<file path="config.mk">
export PLATFORM = ihp-sg13g2
export DESIGN_NAME = dac8531_update_arbiter
export DESIGN_NICKNAME = d
export VERILOG_FILES = /design/src/rtl/dac8531_update_arbiter.sv
export SDC_FILE = /design/constraint.sdc
export NUM_CORES = 1
export LEC_CHECK = 0
export BUFFER_PORTS_ARGS = -buffer_cell sg13g2_buf_2
export CAP_MARGIN = 30
export CORE_MARGIN = 20
export CORE_UTILIZATION = 47
export DETAILED_ROUTE_END_ITERATION = 16
export GPL_ROUTABILITY_DRIVEN = 0
export PLACE_DENSITY_LB_ADDON = 0.12
export SYNTH_ARGS = -nofsm -noshare
export SYNTH_HDL_FRONTEND = slang
export SYNTH_SLANG_ARGS = --single-unit
</file>
<file path="constraint.sdc">
create_clock -name CLK -period 1.1 [get_ports CLK]
set_input_delay 0.055 -clock CLK [delete_from_list [all_inputs] [get_ports CLK]]
set_output_delay 0.055 -clock CLK [all_outputs]
set_load 0.01 [all_outputs]
</file>
<file path="src/rtl/dac8531_update_arbiter.sv">
// Purpose : round-robin arbiter sharing one DAC8531 serial writer among N_REQ requesters.
// Latency : grant 1 cycle after REQ is seen in IDLE; ACK 1 cycle after DAC_OVER rises.
// Backpres: REQ is a level held until ACK; grants wait for DAC_OVER=1 and a MIN_GAP idle gap.
//
// Ports:
//   CLK, RESET_N        clock and asynchronous active-low reset
//   REQ  [N_REQ]        level request per requester, held until its ACK
//   CODE [16*N_REQ]     requester i code on CODE[16*i+15:16*i]
//   ACK  [N_REQ]        one-cycle completion pulse to the granted requester
//   BUSY                high from grant until the post-frame gap ends
//   DAC_TR              trigger to the writer, held until DAC_OVER goes low
//   DAC_DATA [24]       {8'h00, code}; holds its value between frames
//   DAC_OVER            writer flag: 1 = idle, 0 = frame in progress
//   LAST_CODE [16]      code of the last successfully written frame
//   ERR                 sticky handshake timeout flag, cleared only by reset
//
// Build option: define SKIP_DUP_EN to acknowledge a request whose code equals
// LAST_CODE without issuing a frame (never before the first completed frame).
module dac8531_update_arbiter #(
    parameter int N_REQ   = 4,
    parameter int MIN_GAP = 16,
    parameter int TIMEOUT = 256
) (
    input  logic                 CLK,
    input  logic                 RESET_N,
    input  logic [N_REQ-1:0]     REQ,
    input  logic [16*N_REQ-1:0]  CODE,
    output logic [N_REQ-1:0]     ACK,
    output logic                 BUSY,
    output logic                 DAC_TR,
    output logic [23:0]          DAC_DATA,
    input  logic                 DAC_OVER,
    output logic [15:0]          LAST_CODE,
    output logic                 ERR
);

    localparam int IW   = (N_REQ > 1) ? $clog2(N_REQ) : 1;
    localparam int CMAX = (TIMEOUT > MIN_GAP) ? TIMEOUT : MIN_GAP;
    localparam int CW   = $clog2(CMAX + 1);

    localparam logic [CW-1:0] TO_LAST  = CW'(TIMEOUT - 1);
    localparam logic [CW-1:0] GAP_LAST = CW'(MIN_GAP - 1);
    localparam logic [IW-1:0] IDX_LAST = IW'(N_REQ - 1);

    typedef enum logic [1:0] {
        S_IDLE   = 2'd0,
        S_LAUNCH = 2'd1,
        S_DONE   = 2'd2,
        S_HOLD   = 2'd3
    } state_t;

    state_t            state, state_nxt;
    logic [IW-1:0]     idx, idx_nxt;
    logic [IW-1:0]     rr_ptr, rr_nxt;
    logic [CW-1:0]     cnt, cnt_nxt;
    logic [N_REQ-1:0]  ack_nxt;
    logic              busy_nxt;
    logic              tr_nxt;
    logic              err_nxt;
    logic [23:0]       data_nxt;
    logic [15:0]       last_nxt;
`ifdef SKIP_DUP_EN
    logic              have_frame, have_frame_nxt;
`endif

    // Requester index rr_ptr+k, wrapped at N_REQ (N_REQ need not be a power of two).
    function automatic logic [IW-1:0] wrap_add(input logic [IW-1:0] base, input int k);
        int s;
        s = int'(base) + k;
        if (s >= N_REQ) s = s - N_REQ;
        return IW'(s);
    endfunction

    function automatic logic [IW-1:0] next_idx(input logic [IW-1:0] cur);
        return (cur == IDX_LAST) ? '0 : cur + 1'b1;
    endfunction

    // Round-robin selection: first set REQ scanning upward from rr_ptr.
    logic          sel_vld;
    logic [IW-1:0] sel_idx;
    logic [15:0]   sel_code;

    always_comb begin
        sel_vld  = 1'b0;
        sel_idx  = '0;
        sel_code = '0;
        for (int k = 0; k < N_REQ; k++) begin
            if (!sel_vld && REQ[wrap_add(rr_ptr, k)]) begin
                sel_vld = 1'b1;
                sel_idx = wrap_add(rr_ptr, k);
            end
        end
        for (int i = 0; i < N_REQ; i++) begin
            if (sel_idx == IW'(i)) sel_code = CODE[16*i +: 16];
        end
    end

    always_comb begin
        state_nxt = state;
        idx_nxt   = idx;
        rr_nxt    = rr_ptr;
        cnt_nxt   = cnt;
        ack_nxt   = '0;
        busy_nxt  = BUSY;
        tr_nxt    = DAC_TR;
        err_nxt   = ERR;
        data_nxt  = DAC_DATA;
        last_nxt  = LAST_CODE;
`ifdef SKIP_DUP_EN
        have_frame_nxt = have_frame;
`endif
        unique case (state)
            S_IDLE: begin
                // DAC_OVER low here means the writer is still draining a frame.
                if (sel_vld && DAC_OVER) begin
`ifdef SKIP_DUP_EN
                    if (have_frame && (sel_code == LAST_CODE)) begin
                        // Writer already holds this code: acknowledge without a frame.
                        ack_nxt[sel_idx] = 1'b1;
                        rr_nxt           = next_idx(sel_idx);
                    end else
`endif
                    begin
                        idx_nxt   = sel_idx;
                        data_nxt  = {8'h00, sel_code};
                        busy_nxt  = 1'b1;
                        tr_nxt    = 1'b1;
                        cnt_nxt   = '0;
                        state_nxt = S_LAUNCH;
                    end
                end
            end
            S_LAUNCH: begin
                if (!DAC_OVER) begin
                    tr_nxt    = 1'b0;
                    cnt_nxt   = '0;
                    state_nxt = S_DONE;
                end else if (cnt == TO_LAST) begin
                    // Writer never accepted: abort, keep rr_ptr so the same requester retries.
                    tr_nxt    = 1'b0;
                    err_nxt   = 1'b1;
                    cnt_nxt   = '0;
                    state_nxt = S_HOLD;
                end else begin
                    cnt_nxt = cnt + 1'b1;
                end
            end
            S_DONE: begin
                if (DAC_OVER) begin
                    ack_nxt[idx] = 1'b1;
                    last_nxt     = DAC_DATA[15:0];
                    rr_nxt       = next_idx(idx);
                    cnt_nxt      = '0;
                    state_nxt    = S_HOLD;
`ifdef SKIP_DUP_EN
                    have_frame_nxt = 1'b1;
`endif
                end else if (cnt == TO_LAST) begin
                    err_nxt   = 1'b1;
                    cnt_nxt   = '0;
                    state_nxt = S_HOLD;
                end else begin
                    cnt_nxt = cnt + 1'b1;
                end
            end
            S_HOLD: begin
                if (cnt == GAP_LAST) begin
                    busy_nxt  = 1'b0;
                    cnt_nxt   = '0;
                    state_nxt = S_IDLE;
                end else begin
                    cnt_nxt = cnt + 1'b1;
                end
            end
            default: state_nxt = S_IDLE;
        endcase
    end

    always_ff @(posedge CLK or negedge RESET_N) begin
        if (!RESET_N) begin
            state     <= S_IDLE;
            idx       <= '0;
            rr_ptr    <= '0;
            cnt       <= '0;
            ACK       <= '0;
            BUSY      <= 1'b0;
            DAC_TR    <= 1'b0;
            DAC_DATA  <= '0;
            LAST_CODE <= '0;
            ERR       <= 1'b0;
`ifdef SKIP_DUP_EN
            have_frame <= 1'b0;
`endif
        end else begin
            state     <= state_nxt;
            idx       <= idx_nxt;
            rr_ptr    <= rr_nxt;
            cnt       <= cnt_nxt;
            ACK       <= ack_nxt;
            BUSY      <= busy_nxt;
            DAC_TR    <= tr_nxt;
            DAC_DATA  <= data_nxt;
            LAST_CODE <= last_nxt;
            ERR       <= err_nxt;
`ifdef SKIP_DUP_EN
            have_frame <= have_frame_nxt;
`endif
        end
    end

endmodule

</file>
==> impl_metrics.yaml, run 1 <==
global_routing:
  grt_max_degree: 9
  gr-total-overflow: 0
  metal2_usage_pct: 20.04
  grt_first_pass_wirelength_um: 20540
  grt.total_usage_pct: 8.396
  grt_busiest_layer: "Metal2"
  first_global_vias: 3151
  globalRoutemetal3Util_pct: 14.22
  antenna_found_initial: 0
  use_metal4_pct: 0
drt:
  wl_metal3_um: 6401
  wire_per_inst_um: 25.54
  drt_iter0_markers: 159
  postRouteWirelength_um: 13410
  ant_nets: 0
  via_count: 3052
  vias_per_cell: 5.813
  wl_metal2_um: 6695
  first_pass_iters: 5
  dr_wl_metal4_um: 315
  drc: 0
place:
  portBuffers: 109
  dp_cells: 511
  dp_hpwl_um: 11190
  placed_area_um2: 6855
outcome:
  violations: "setup timing"
  status: "finished, violations left"
sta:
  finalSetupViolations: 13
  maxSlewHeadroom_pct: 87.64
  worst_pin_slew_ns: 0.3100
  drv_fanout: 0
  hold_ws_ns: 0.05198
  hold_violations: 0
  max_freq_ghz: 0.8806
  fin_crit_sh_pct: 103.2
  fin_ws_ns: -0.03555
  skew_ns: 0.008413
  rsz0062_at_grt: "yes"
  post-route-min-period_ns: 1.136
  slew_viol_final: 0
power:
  power_switching_uw: 1728
  pwr-share-comb_pct: 31.8
  powerDensity_nw_per_um2: 895.0
  p_leak_uw: 0.2886
  p_int_uw: 4668
  pwr-share-seq_pct: 56.8
  irDropWorstVdd_mv: 7.531
  clockPowerShare_pct: 11.4
  swShare_pct: 27.01
cts:
  clockBufferDepth: 2
  cts_tree: "done"
  cts_hold_buf: 0
  clock_sinks: 54
  clk_pin_slew_ns: 0.05
  root_buffer: "buf_4"
  cts_buffers: 9
  clk_latency_ns: 0.24
  htree_levels: 3
floorplanning:
  start_util_pct: 50.11
  core_area_um2: 11020
  io_pins: 118
  taps: 0
  dieArea_um2: 22020
  rows: 27
  die_h_um: 148.4
  fp.dieW_um: 148.4
yosys:
  synth_top_area_share_pct: 47.90
  ys_top_cells_by_area: "dfrbpq_1, o21ai_1, nand2_1"
  synthFlopType: "dfrbpq_1"
  syn_area_per_cell_um2: 15.56
  synth_cell_types: 30
  yosysWarnings: 1
  ys_ff_latch: 54
  netlist_area_um2: 5523
  synth-seq-area-share_pct: 47.90
  yosysTopAreaCell: "dfrbpq_1"
  synth_cells: 355
final_layout:
  multi_input_area_um2: 2261
  fin_area_um2: 7147
  final_nets: 596
  final-instance-count-excl-fill: 525
  area_growth_pct: 29.40
  diodes: 0
  fillerInstances: 569
  seq_area_um2: 2649
  utilization_pct: 64.84
  drive_gt1_share_pct: 31.43
job:
  drv_cap: 0
critical_path:
  crit_arrival_ns: 1.25
  start_kind: "flop"
  endpoint_kind: "flop"
  required_ns: 1.22
  worstPathCellList: "inv_8 -> a221oi_1 -> buf_4 -> buf_1 -> a21oi_1 -> o21ai_1 -> a22oi_1"
  max_stage_delay_ns: 0.26
  cpMaxStageDelayCell: "dfrbpq_2"
  cp_max_fo: 8
  worstSetupPathType: "flop to flop"
min_path:
  hp-class: "input pin to flop"
[synth_stat cells, drive strengths merged, types with 7 or more instances]
library cell,n
o21ai,57
dfrbpq,54
inv,42
nand2,35
buf,30
a21oi,29
a22oi,18
a221oi,17
and3,17
nor2,14
nor3,11
nor2b,7
[logic make-up (layout without fill, tap and decap cells)]
family	after synthesis	count (layout)	synth area share, %
AO/OA/AOI/OAI	125	125	23.15
buffers and inverters	72	235	11.70
XOR/XNOR	2	2	0.5257
multiplexers	1	1	0.3286
flip-flops	54	54	47.90
AND/OR/NAND/NOR	100	100	16.26
other	1	8	0.1314
[final timing paths]
kind / startpoint / to / slack [ns] / depth (start not counted)
min in group asynchronous: RESET_N / rr_ptr[1] / 0.08 / 1
hold reg to reg: LAST_CODE[10] / LAST_CODE[10] / 0.29 / 2
max in group asynchronous: RESET_N / LAST_CODE[10] / 0.64 / 3
setup reg to reg: rr_ptr[1] / DAC_DATA[4] / -0.04 / 7
setup / recovery: rr_ptr[1] / DAC_DATA[4] / -0.04 / 7
hold / removal: CODE[52] / DAC_DATA[4] / 0.05 / 3
[cells in the final DEF (no fill, tap or decap), drive strengths merged, types with 11 or more instances in the layout]
master,instances
dfrbpq,54
and3,17
inv,44
a221oi,17
a22oi,18
nor2,14
nand2,35
nor3,11
a21oi,29
o21ai,57
buf,191
[layer usage]
layer	part of all wire (%)	vias up
Metal5	0	-
Metal4	2.3	0
Metal3	48	57
Metal2	50	1385
Metal1	-	1610
[what timing repair did]
item | 4_1_cts | 5_1_grt
gates resized for setup | 12 | 11
setup buffers | 2 | 2
gates cloned | 0 | 0
pin swaps | 5 | 20
setup endpoints to repair | 17 | 27
[final cells by class]
class | count | share of cell area [%]
Sequential cell | 54 | 37.07
Multi-Input combinational cell | 228 | 31.63
Timing Repair Buffer | 182 | 25.06
Inverter | 42 | 3.453
Clock buffer | 9 | 1.828
Tie cell | 8 | 0.8124
Clock inverter | 2 | 0.1523
[critical path, delay by kind of cell (launching register included)]
kind	cells	cell delay [ns]
AOI/OAI and AO/OA	4	0.44
buffers and inverters	3	0.34
DFF	1	0.26
[registers in the layout, summed over array words and instances (netlist names)]
name	count
rr_ptr	2
ACK	4
idx	2
DAC_DATA	16
cnt	9
state	2
BUSY	1
LAST_CODE	16
ERR	1
DAC_TR	1
[per-stage QoR]
step | setup slack (ns) | power (uW) | TNS [ns]
floorplan | 0.03427 | 4715 | 0
global placement | -0.04458 | 5489 | -0.2054
detailed placement | -0.09311 | 5559 | -0.9643
CTS | -0.003771 | 6374 | -0.003771
global route | -0.1180 | 6716 | -1.477
finish | -0.03555 | 6397 | -0.2070
[power groups by stage]
stage / Sequential [uW] / Combinational, uW / Clock (uW)
2_1_floorplan: 3690 / 1020 / 0
3_3_place_gp: 3650 / 1840 / 0
3_5_place_dp: 3670 / 1890 / 0
4_1_cts: 3640 / 1990 / 745
5_1_grt: 3680 / 2230 / 810
6_report: 3630 / 2030 / 730
No activity file was read; power rests on OpenSTA's default activity.
==> run 2, diff against run 1 <==
PLACE_DENSITY = 0.79   (was not set)
PLACE_DENSITY_LB_ADDON = not set   (was 0.12)
==> impl_metrics.yaml, run 2 (synthesized netlist as in run 1, its figures left out) <==
drt:
  postRouteWirelength_um: 14020
  ant_nets: 0
  via_count: 3147
  drt_iter0_markers: 276
  first_pass_iters: 4
  vias_per_cell: 6.029
  drc: 0
  wire_per_inst_um: 26.86
sta:
  post-route-min-period_ns: 1.174
  rsz0062_at_grt: "yes"
  fin_ws_ns: -0.07444
  fin_crit_sh_pct: 106.8
  maxSlewHeadroom_pct: 90.73
  skew_ns: 0.008104
  max_freq_ghz: 0.8515
  finalSetupViolations: 16
  worst_pin_slew_ns: 0.2325
  slew_viol_final: 0
  hold_violations: 0
  drv_fanout: 0
  hold_ws_ns: 0.05767
final_layout:
  mostFrequentLayoutCells: "buf_2, o21ai_1, dfrbpq_1"
  area_growth_pct: 27.50
  final_nets: 593
  fillerInstances: 591
  drive_gt1_share_pct: 31.61
  final_common_cell: "buf_2"
  utilization_pct: 63.88
  fin_area_um2: 7042
  largestRegisters: "DAC_DATA x16, LAST_CODE x16, cnt x9"
  diodes: 0
  final-instance-count-excl-fill: 522
critical_path:
  worstSetupPathType: "flop to flop"
  start_kind: "flop"
  crit_arrival_ns: 1.27
  reg2reg_depth: 7
  required_ns: 1.20
  cp_max_fo: 7
  endpoint_kind: "flop"
floorplanning:
  die_h_um: 148.4
  io_pins: 118
  core_area_um2: 11020
  dieArea_um2: 22020
  taps: 0
  fp.dieW_um: 148.4
  start_util_pct: 50.11
  rows: 27
power:
  powerDensity_nw_per_um2: 910.9
  p_leak_uw: 0.2905
  irDropWorstVdd_mv: 8.585
  power_uw: 6414
cts:
  root_buffer: "buf_4"
  clk_pin_slew_ns: 0.05
  clock_sinks: 54
  htree_levels: 3
  cts_hold_buf: 0
  clockBufferDepth: 2
  clk_latency_ns: 0.23
  cts_tree: "done"
  cts_buffers: 9
place:
  dp_hpwl_um: 11470
  placed_area_um2: 6706
  dp_cells: 502
  portBuffers: 109
job:
  drv_cap: 0
outcome:
  status: "finished, violations left"
  violations: "setup timing"
global_routing:
  gr-total-overflow: 0
  antenna_found_initial: 0
  grt_first_pass_wirelength_um: 20600
  first_global_vias: 3053
  grt.total_usage_pct: 8.428
  grt_max_degree: 9
min_path:
  hp-class: "input pin to asynchronous set/reset pin"
-- run 2: changes by cell type in the layout (fill, tap and decap cells not counted), sizes merged --
cell | previous run | this run
buf | 191 | 188
-- run 2: critical path: stages, from the launching register on --
cell,delay (ns)
dfrbpq_2,0.27
inv_8,0.04
a221oi_1,0.15
buf_2,0.17
buf_2,0.12
and3_1,0.14
o21ai_1,0.07
a22oi_1,0.09
-- run 2: repair_timing --
item                                   4_1_cts  5_1_grt
endpoints found under the hold margin        0        0
gates cloned                                 0        0
gates resized for setup                      9       19
setup endpoints to repair                   17       38
pin swaps                                   14       32
setup buffers                                4        6
-- run 2: path summary, 6_finish.rpt --
path                          startpoint       endpoint  slack [ns]
max                            rr_ptr[1]    DAC_DATA[4]       -0.07
min                              RESET_N       state[0]        0.06
max reg2reg                    rr_ptr[1]    DAC_DATA[4]       -0.07
min reg2reg                LAST_CODE[10]  LAST_CODE[10]        0.29
max in group asynchronous        RESET_N    DAC_DATA[5]        0.70
min in group CLK                CODE[60]   DAC_DATA[12]        0.06
-- run 2: through the flow --
stage	setup WS, ns	setup TNS (ns)
floorplan	0.03427	0
detailed placement	-0.1485	-1.470
global placement	-0.03217	-0.3496
CTS	-0.03040	-0.1359
global route	-0.1217	-1.422
finish	-0.07444	-0.6472
-- run 2: layout make-up --
class / instances / area (um^2) / share of cell area, %
Multi-Input combinational cell: 228 / 2288 / 32.49
Clock inverter: 2 / 10.89 / 0.1546
Sequential cell: 54 / 2651 / 37.64
Inverter: 42 / 246.8 / 3.504
Tie cell: 8 / 58.06 / 0.8245
Clock buffer: 9 / 130.6 / 1.855
Timing Repair Buffer: 179 / 1657 / 23.52
-- run 2: layer usage --
metal   vias to the layer above  wire length (um)  track usage, %
Metal1                     1602                 -               -
Metal2                     1456              7229           21.10
Metal3                       86              6200           13.53
Metal4                        3               575               0
Metal5                        -                14               0
-- run 2: power breakdown --
part	total, uW	internal, uW	switching, uW
sequential	3630	3370	252
clock	714	308	406
combinational	2070	981	1090
total	6410	4660	1750
==> run 3, diff against run 2 <==
CORE_UTILIZATION = 45   (was 47)
PLACE_DENSITY = 0.76   (was 0.79)
==> impl_metrics.yaml, run 3 (synthesized netlist as in run 1, its figures left out) <==
outcome:
  status: "finished, violations left"
  violations: "setup timing"
cts:
  clock_sinks: 54
  clk_latency_ns: 0.23
  clk_pin_slew_ns: 0.05
  root_buffer: "buf_4"
  clockBufferDepth: 2
  cts_tree: "done"
  cts_buffers: 9
  htree_levels: 3
drt:
  drc: 0
  ant_nets: 0
  postRouteWirelength_um: 13690
  first_pass_iters: 4
  via_count: 3035
  vias_per_cell: 5.803
  drt_iter0_markers: 190
  wire_per_inst_um: 26.17
critical_path:
  cp_max_fo: 7
  endpoint_kind: "flop"
  cpMaxStageDelayCell: "dfrbpq_2"
  cp_top_family: "compound AO/OA/AOI/OAI gates"
  worstSetupPathType: "flop to flop"
  max_stage_delay_ns: 0.25
  worstPathCellList: "inv_8 -> a221oi_1 -> buf_4 -> buf_8 -> and3_1 -> o21ai_1 -> a22oi_1"
  critical_path_buf_inv_count: 3
  reg2reg_depth: 7
  start_kind: "flop"
  crit_arrival_ns: 1.26
  cp.depth: 7
  required_ns: 1.20
sta:
  skew_ns: 0.004547
  hold_ws_ns: 0.06634
  worst_pin_slew_ns: 0.2291
  maxSlewHeadroom_pct: 90.86
  rsz0062_at_grt: "yes"
  max_freq_ghz: 0.8584
  drv_fanout: 0
  slew_viol_final: 0
  hold_violations: 0
  fin_ws_ns: -0.06493
  fin_crit_sh_pct: 105.9
  post-route-min-period_ns: 1.165
  finalSetupViolations: 16
global_routing:
  gr-total-overflow: 0
  antenna_found_initial: 0
  grt.total_usage_pct: 8.168
  first_global_vias: 3119
  grt_max_degree: 9
  grt_first_pass_wirelength_um: 20510
floorplanning:
  taps: 0
  fp.dieW_um: 150.8
  die_h_um: 150.8
  rows: 28
  io_pins: 118
  start_util_pct: 47.27
  dieArea_um2: 22740
  core_area_um2: 11680
place:
  portBuffers: 109
  placed_area_um2: 6770
  dp_hpwl_um: 11290
final_layout:
  largestRegisters: "DAC_DATA x16, LAST_CODE x16, cnt x9"
  drive_gt1_share_pct: 30.02
  final_common_cell: "buf_2"
  mostFrequentLayoutCells: "buf_2, o21ai_1, dfrbpq_1"
  final_nets: 594
  fillerInstances: 633
  area_growth_pct: 28.48
  fin_area_um2: 7096
  diodes: 0
power:
  powerDensity_nw_per_um2: 899.9
  power_uw: 6386
  p_leak_uw: 0.3308
  irDropWorstVdd_mv: 9.188
min_path:
  min_path_cells: 3
  hp-class: "input pin to flop"
job:
  drv_cap: 0
==> run 3: cell count changes in the layout (fill, tap and decap cells not counted), moves of 2 or more <==
cell / before / now
a21oi_1: 21 / 25
nor2_2: 2 / 0
a21oi_2: 8 / 4
nor2_1: 12 / 14
buf_8: 6 / 10
buf_4: 13 / 16
buf_2: 127 / 121
==> run 3: worst paths after layout <==
| check | startpoint | end | slack (ns) |
|---|---|---|---|
| setup / recovery | rr_ptr[1] | DAC_DATA[8] | -0.06 |
| hold / removal | CODE[55] | DAC_DATA[7] | 0.07 |
| setup reg to reg | rr_ptr[1] | DAC_DATA[8] | -0.06 |
| hold reg to reg | LAST_CODE[12] | LAST_CODE[12] | 0.29 |
| max in group asynchronous | RESET_N | cnt[0] | 0.21 |
| min in group asynchronous | RESET_N | LAST_CODE[9] | 0.37 |
==> run 3: worst reg2reg max path: stages (launching register included) <==
cell and delay, ns:
dfrbpq_2 0.25, inv_8 0.04, a221oi_1 0.17, buf_4 0.20, buf_8 0.10, and3_1 0.11
o21ai_1 0.08, a22oi_1 0.09
==> run 3: where the power goes <==
group	switching (uW)	internal, uW	total, uW
Combinational	1070	989	2060
Sequential	252	3370	3630
Clock	394	307	701
==> run 3: area by class of cell <==
class,count,area (um^2),area share [%]
clock buffer,9,130.6,1.841
clock inverter,2,10.89,0.1534
inverter,42,246.8,3.477
multi-input combinational,228,2252,31.73
sequential,54,2649,37.33
tie,8,58.06,0.8182
timing repair buffer,180,1749,24.65
==> run 3: layer usage <==
| metal | wire length (um) | GRT usage [%] |
|---|---|---|
| Metal4 | 206 | 0 |
| Metal5 | 0 | 0 |
| Metal3 | 6307 | 13.76 |
| Metal2 | 7171 | 19.54 |
==> run 3: metrics by stage <==
step                setup slack [ns]  setup TNS (ns)  util [%]  cells
floorplan                    0.03427               0         -    362
global placement             -0.1231          -1.260     57.87    503
detailed placement           -0.1139          -1.438     57.93    504
CTS                         -0.01176        -0.02665     60.50    521
global route                 -0.1395          -1.614     60.73    523
finish                      -0.06493         -0.5703     60.73    523
==> run 3: what timing repair did <==
item	in CTS	in global routing
endpoints found under the hold margin	1	0
setup buffers	5	2
resized for setup	15	3
pin swaps	34	17
endpoints found under the setup margin	16	24
hold buffers	1	0
